--- config.mk ---
export PLATFORM = asap7
export DESIGN_NAME = float_multiplier_pipe
export DESIGN_NICKNAME = d
export VERILOG_FILES = /design/src/rtl/float_multiplier_pipe.sv
export SDC_FILE = /design/constraint.sdc
export NUM_CORES = 2
export LEC_CHECK = 0
export BUFFER_PORTS_ARGS = -buffer_cell BUFx3_ASAP7_75t_R
export CELL_PAD_IN_SITES_DETAIL_PLACEMENT = 1
export CELL_PAD_IN_SITES_GLOBAL_PLACEMENT = 2
export CORE_UTILIZATION = 44
export CORNER = BC
export CTS_CLUSTER_DIAMETER = 20
export CTS_CLUSTER_SIZE = 10
export DETAILED_ROUTE_END_ITERATION = 7
export PLACE_DENSITY_LB_ADDON = 0.05
export SLEW_MARGIN = 20
export SYNTH_ARGS = -nofsm -noshare
export SYNTH_HDL_FRONTEND = slang
export SYNTH_SLANG_ARGS = --single-unit
--- constraint.sdc ---
# times in ps, capacitances in fF
create_clock -name clk -period 1490 [get_ports clk]
set_input_delay 298 -clock clk [delete_from_list [all_inputs] [get_ports clk]]
set_output_delay 298 -clock clk [all_outputs]
set_load 2 [all_outputs]
--- src/rtl/float_multiplier_pipe.sv ---
`default_nettype none
// ============================================================================
// float_multiplier_pipe -- LAT-stage FP mantissa/exponent multiply with
// NaN/inf/zero handling and a global-stall valid/ready pipeline.
// Revision: 1.0
// ============================================================================
module float_multiplier_pipe #(
  parameter int EW    = 8,
  parameter int MW    = 23,
  parameter int LAT   = 2,
  parameter int TAG_W = 4
) (
  input  logic             clk,
  input  logic             reset_n,
  input  logic             valid_in,
  output logic             ready_out,
  output logic             valid_out,
  input  logic             ready_in,
  input  logic [4:0]       op,
  input  logic [2:0]       rm,
  input  logic [TAG_W-1:0] tag_in,
  output logic [TAG_W-1:0] tag_out,
  input  logic [MW:0]      man_a,
  input  logic [EW+1:0]    exp_a,
  input  logic             sgn_a,
  input  logic             zero_a,
  input  logic             inf_a,
  input  logic             sNaN_a,
  input  logic             qNaN_a,
  input  logic [MW:0]      man_b,
  input  logic [EW+1:0]    exp_b,
  input  logic             sgn_b,
  input  logic             zero_b,
  input  logic             inf_b,
  input  logic             sNaN_b,
  input  logic             qNaN_b,
  output logic [MW:0]      man_y,
  output logic [EW+1:0]    exp_y,
  output logic             sgn_y,
  output logic             round_bit,
  output logic             sticky_bit,
  output logic             skip_round,
  output logic             IV,
  output logic [2:0]       rm_out
);

  localparam logic [4:0]    FPU_OP_MUL  = 5'd2;
  localparam int            PW          = 2 * (MW + 1);
  localparam int            NR          = (LAT > 1) ? LAT - 1 : 1;
  localparam logic [MW:0]   MAN_QNAN    = {2'b11, {(MW - 1){1'b0}}};
  localparam logic [MW:0]   MAN_INF     = {1'b1, {MW{1'b0}}};
  localparam logic [EW+1:0] EXP_SPECIAL = {2'b00, {EW{1'b1}}};
  localparam logic [EW+1:0] EXP_ONE     = {{(EW + 1){1'b0}}, 1'b1};

  typedef struct packed {
    logic [PW-1:0]    p;
    logic [EW+1:0]    exp_sum;
    logic             sgn;
    logic             nan;
    logic             inf;
    logic             zero;
    logic             iv;
    logic [2:0]       rm;
    logic [TAG_W-1:0] tag;
  } raw_t;

  typedef struct packed {
    logic [MW:0]      man;
    logic [EW+1:0]    exp;
    logic             sgn;
    logic             rnd;
    logic             stk;
    logic             skip;
    logic             iv;
    logic [2:0]       rm;
    logic [TAG_W-1:0] tag;
  } res_t;

  // Special cases win in priority order NaN > inf > zero; round/sticky stay 0 for all of them.
  function automatic res_t normalize(input raw_t r);
    res_t o;
    o      = '0;
    o.sgn  = r.sgn;
    o.rm   = r.rm;
    o.tag  = r.tag;
    o.skip = r.nan | r.inf | r.zero;
    if (r.nan) begin
      o.man = MAN_QNAN;
      o.exp = EXP_SPECIAL;
      o.sgn = 1'b0;
      o.iv  = r.iv;
    end else if (r.inf) begin
      o.man = MAN_INF;
      o.exp = EXP_SPECIAL;
    end else if (!r.zero) begin
      if (r.p[PW-1]) begin
        o.man = r.p[PW-1:MW+1];
        o.exp = r.exp_sum + EXP_ONE;
        o.rnd = r.p[MW];
        o.stk = |r.p[MW-1:0];
      end else begin
        o.man = r.p[PW-2:MW];
        o.exp = r.exp_sum;
        o.rnd = r.p[MW-1];
        o.stk = |r.p[MW-2:0];
      end
    end
    return o;
  endfunction

  logic stall;
  logic accept;
  raw_t raw_d;
  res_t res_in_d;
  logic res_in_v_d;
  res_t res_q [NR];
  logic [NR-1:0] res_v_q;

  assign stall     = valid_out && !ready_in;
  assign ready_out = !stall;
  assign accept    = valid_in && ready_out && (op == FPU_OP_MUL);

  always_comb begin
    raw_d         = '0;
    raw_d.p       = {{(MW + 1){1'b0}}, man_a} * {{(MW + 1){1'b0}}, man_b};
    raw_d.exp_sum = exp_a + exp_b;
    raw_d.sgn     = sgn_a ^ sgn_b;
    raw_d.nan     = sNaN_a | qNaN_a | sNaN_b | qNaN_b | (zero_a & inf_b) | (inf_a & zero_b);
    raw_d.inf     = inf_a | inf_b;
    raw_d.zero    = zero_a | zero_b;
    raw_d.iv      = ~(qNaN_a | qNaN_b);
    raw_d.rm      = rm;
    raw_d.tag     = tag_in;
  end

  // With LAT >= 2 the raw product is registered first and normalized on the way into the result stages.
  generate
    if (LAT == 1) begin : g_lat1
      assign res_in_d   = normalize(raw_d);
      assign res_in_v_d = accept;
    end else begin : g_latn
      raw_t raw_q;
      logic raw_v_q;

      always_ff @(posedge clk or negedge reset_n) begin
        if (!reset_n) begin
          raw_q   <= '0;
          raw_v_q <= 1'b0;
        end else if (!stall) begin
          raw_q   <= raw_d;
          raw_v_q <= accept;
        end
      end

      assign res_in_d   = normalize(raw_q);
      assign res_in_v_d = raw_v_q;
    end
  endgenerate

  always_ff @(posedge clk or negedge reset_n) begin
    if (!reset_n) begin
      for (int i = 0; i < NR; i++) begin
        res_q[i] <= '0;
      end
      res_v_q <= '0;
    end else if (!stall) begin
      res_q[0]   <= res_in_d;
      res_v_q[0] <= res_in_v_d;
      for (int i = 1; i < NR; i++) begin
        res_q[i]   <= res_q[i-1];
        res_v_q[i] <= res_v_q[i-1];
      end
    end
  end

  assign valid_out  = res_v_q[NR-1];
  assign man_y      = res_q[NR-1].man;
  assign exp_y      = res_q[NR-1].exp;
  assign sgn_y      = res_q[NR-1].sgn;
  assign round_bit  = res_q[NR-1].rnd;
  assign sticky_bit = res_q[NR-1].stk;
  assign skip_round = res_q[NR-1].skip;
  assign IV         = res_q[NR-1].iv;
  assign rm_out     = res_q[NR-1].rm;
  assign tag_out    = res_q[NR-1].tag;

endmodule
`default_nettype wire

==> run_results.csv <==
group,metric,value,unit
outcome,status,"finished, final reports clean",
logic_synthesis,ys.flop_type,"DFFASRHQNx1",
sta,fin_setup_tns,0,ps
placement,io_buffers,141,
grt,m4_usage,0.0193,
grt,gr-usage-m3,0.226,
hold_path,hp-class,"reg -> reg",
clock_network,ctsHoldBuffers,0,
logic_synthesis,seq_area_frac_synth,0.126,
routing,drt_wl_total,8430,µm
routing,drtIter0Drc,670,
setup_path,arrival,971,ps
routing,route.detailed.drc,0,
setup_path,endpoint_kind,"flip-flop",
logic_synthesis,synth_top_area_share,0.274,
cells_and_area,layout_commonest_cell,"INVx1",
logic_synthesis,netlist_area,355,µm²
cells_and_area,final_cell_mix,"INVx1, AND2x2, FAx1",
sta,relSlewSlack,0.243,
sta,clock_skew,6.11,ps
cells_and_area,final_layout_size_suffix_gt1_frac,0.360,
clock_network,cts_tree,"built",
setup_path,cp_max_fo,31,
logic_synthesis,yosysTopAreaCell,"FAx1",
die,ios,142,
grt,grt_util_m2,0.295,
die,die-area,923,µm²
sta,slew_violations,0,
placement,hpwlAfterDp,6770,µm
routing,viasPerCell,6.71,
grt,grt_use_total,0.113,
logic_synthesis,synthDistinctLibCells,41,
logic_synthesis,ys_async_sr_fraction,1.00,
grt,grt_max_degree,107,
run,drv_cap,0,
logic_synthesis,synth-seq-cells,118,
grt,grt_pass1_vias,24041,
die,fp.dieW,30.4,µm
sta,hold_viol_final,0,
setup_path,critPathRequiredTime,1531,ps
sta,max_slew.worst_pin.slew,242,ps
clock_network,cts_setup_buffers,0,
routing,ant_nets,0,
cells_and_area,area_growth,6.12,%
clock_network,clkLatencyLatePin,61,ps
die,num_rows,104,
grt,grt.overflow.total,0,
cells_and_area,insertedDiodeCount,0,
sta,finalCritPeriodShare,0.625,
grt,grt_pass1_wl,13400,µm
clock_network,cts_root_buffer,"BUFx8",
die,start_util,0.445,
logic_synthesis,synth_area_leaders,"FAx1, AND2x2, DFFASRHQNx1",
sta,rsz0062_at_grt,"false",
die,die_y,30.4,µm
routing,drt-pass1-iter-count,4,
routing,avgRoutedWirePerCell,2.36,µm
routing,num_vias,23959,
placement,gp_congestion,0.574,
sta,post-route-min-period,931,ps
clock_network,clockBufferDepth,2,
die,core_area,796,µm²
clock_network,ctsResizeCount,0,
sta,setup-violations-final,0,
setup_path,setup.worst_path.class,"in -> reg",
clock_network,clkTransAtPathRegs,9,ps
clock_network,cts_buffers,17,
cells_and_area,nets,3868,
logic_synthesis,yosys_warnings,1,
sta,fmax,1.07,GHz
clock_network,clock_sinks,118,
grt,grt.busiest_layer,"M2",
logic_synthesis,synth_cells,3163,
clock_network,htree_levels,4,
setup_path,worstSetupStartpointType,"input pin",
logic_synthesis,synth.avg_cell_area,0.112,µm²
[critical path, cell delays in order]
cell and delay, ps:
BUFx3 21, AND2x2 33, FAx1 32, INVx1 16
FAx1 41, INVx1 17, FAx1 32, INVx1 14
FAx1 31, INVx1 15, FAx1 32, INVx1 15
FAx1 31, INVx1 15, FAx1 83, OA22x2 40
OR2x2 18, OA211x2 25, OA211x2 31, OAI21x1 15
AND4x1 31, OA211x2 24, OA211x2 19, AO221x1 16
[state kept, by name (all words and copies together), names as in the netlist]
register / flops
g_latn.raw_q: 70
man_y: 24
exp_y: 10
tag_out: 4
rm_out: 3
IV: 1
g_latn.raw_v_q: 1
round_bit: 1
sgn_y: 1
skip_round: 1
sticky_bit: 1
valid_out: 1
[area by class of cell]
cell class                 count  area (µm²)
clock buffer                  25        6.58
clock inverter                 6       0.467
fill                        5752         420
inverter                     883        38.7
multi-input combinational   2015         260
sequential                   118        44.7
tap                          261        7.61
tie                          118        5.16
timing repair buffer         145        12.7
[cells in the mapped netlist, types with 22 or more instances]
| library cell | instances |
|---|---|
| AND2x2 | 605 |
| AND3x1 | 45 |
| AO21x1 | 106 |
| AOI21x1 | 22 |
| BUFx2 | 141 |
| DFFASRHQNx1 | 118 |
| FAx1 | 476 |
| INVx1 | 883 |
| MAJx2 | 52 |
| NAND2x1 | 98 |
| NOR2x1 | 102 |
| OA21x2 | 54 |
| OAI21x1 | 22 |
| OAI22x1 | 25 |
| OR2x2 | 34 |
| OR3x1 | 31 |
| XNOR2x2 | 153 |
| XOR2x2 | 81 |
[metal layers]
metal  vias up  routed length [µm]
M6           0                   0
M4          78                 635
M3        1080                4130
M1        8265                   -
M7           -                   0
M5           0                  78
M2       14536                3590
[kinds of logic after synthesis]
family / synth area share
buffers and inverters: 0.140
other: 0.000123
adder cells (fa/ha/maj): 0.293
flip-flops: 0.126
XOR/XNOR: 0.109
AND/OR/NAND/NOR: 0.240
AO/OA/AOI/OAI: 0.0917
[final timing paths]
kind / from / to / slack [ps] / depth (start not counted)
max: man_b[12] / g_latn.raw_q[68] / 559 / 24
min: g_latn.raw_v_q / valid_out / 36 / 1
max reg2reg: valid_out / skip_round / 1040 / 6
min reg2reg: g_latn.raw_v_q / valid_out / 36 / 1
max in group asynchronous: reset_n / g_latn.raw_q[20] / 1100 / 2
min in group asynchronous: reset_n / man_y[13] / 249 / 1
[stage by stage]
stage	worst slack (ps)	cells	hold slack, ps	instance area (µm²)	utilization
floorplan	570	3280	36.2	360	-
CTS	571	3571	36.3	376	0.473
global route	532	3571	36.9	376	0.473
global placement	519	3540	37.7	369	0.464
detailed placement	513	3540	38.2	369	0.464
finish	559	3571	35.9	376	0.473
Power is not shown: default switching activity piles up to over one toggle a cycle in this logic, so the estimate is an artifact.
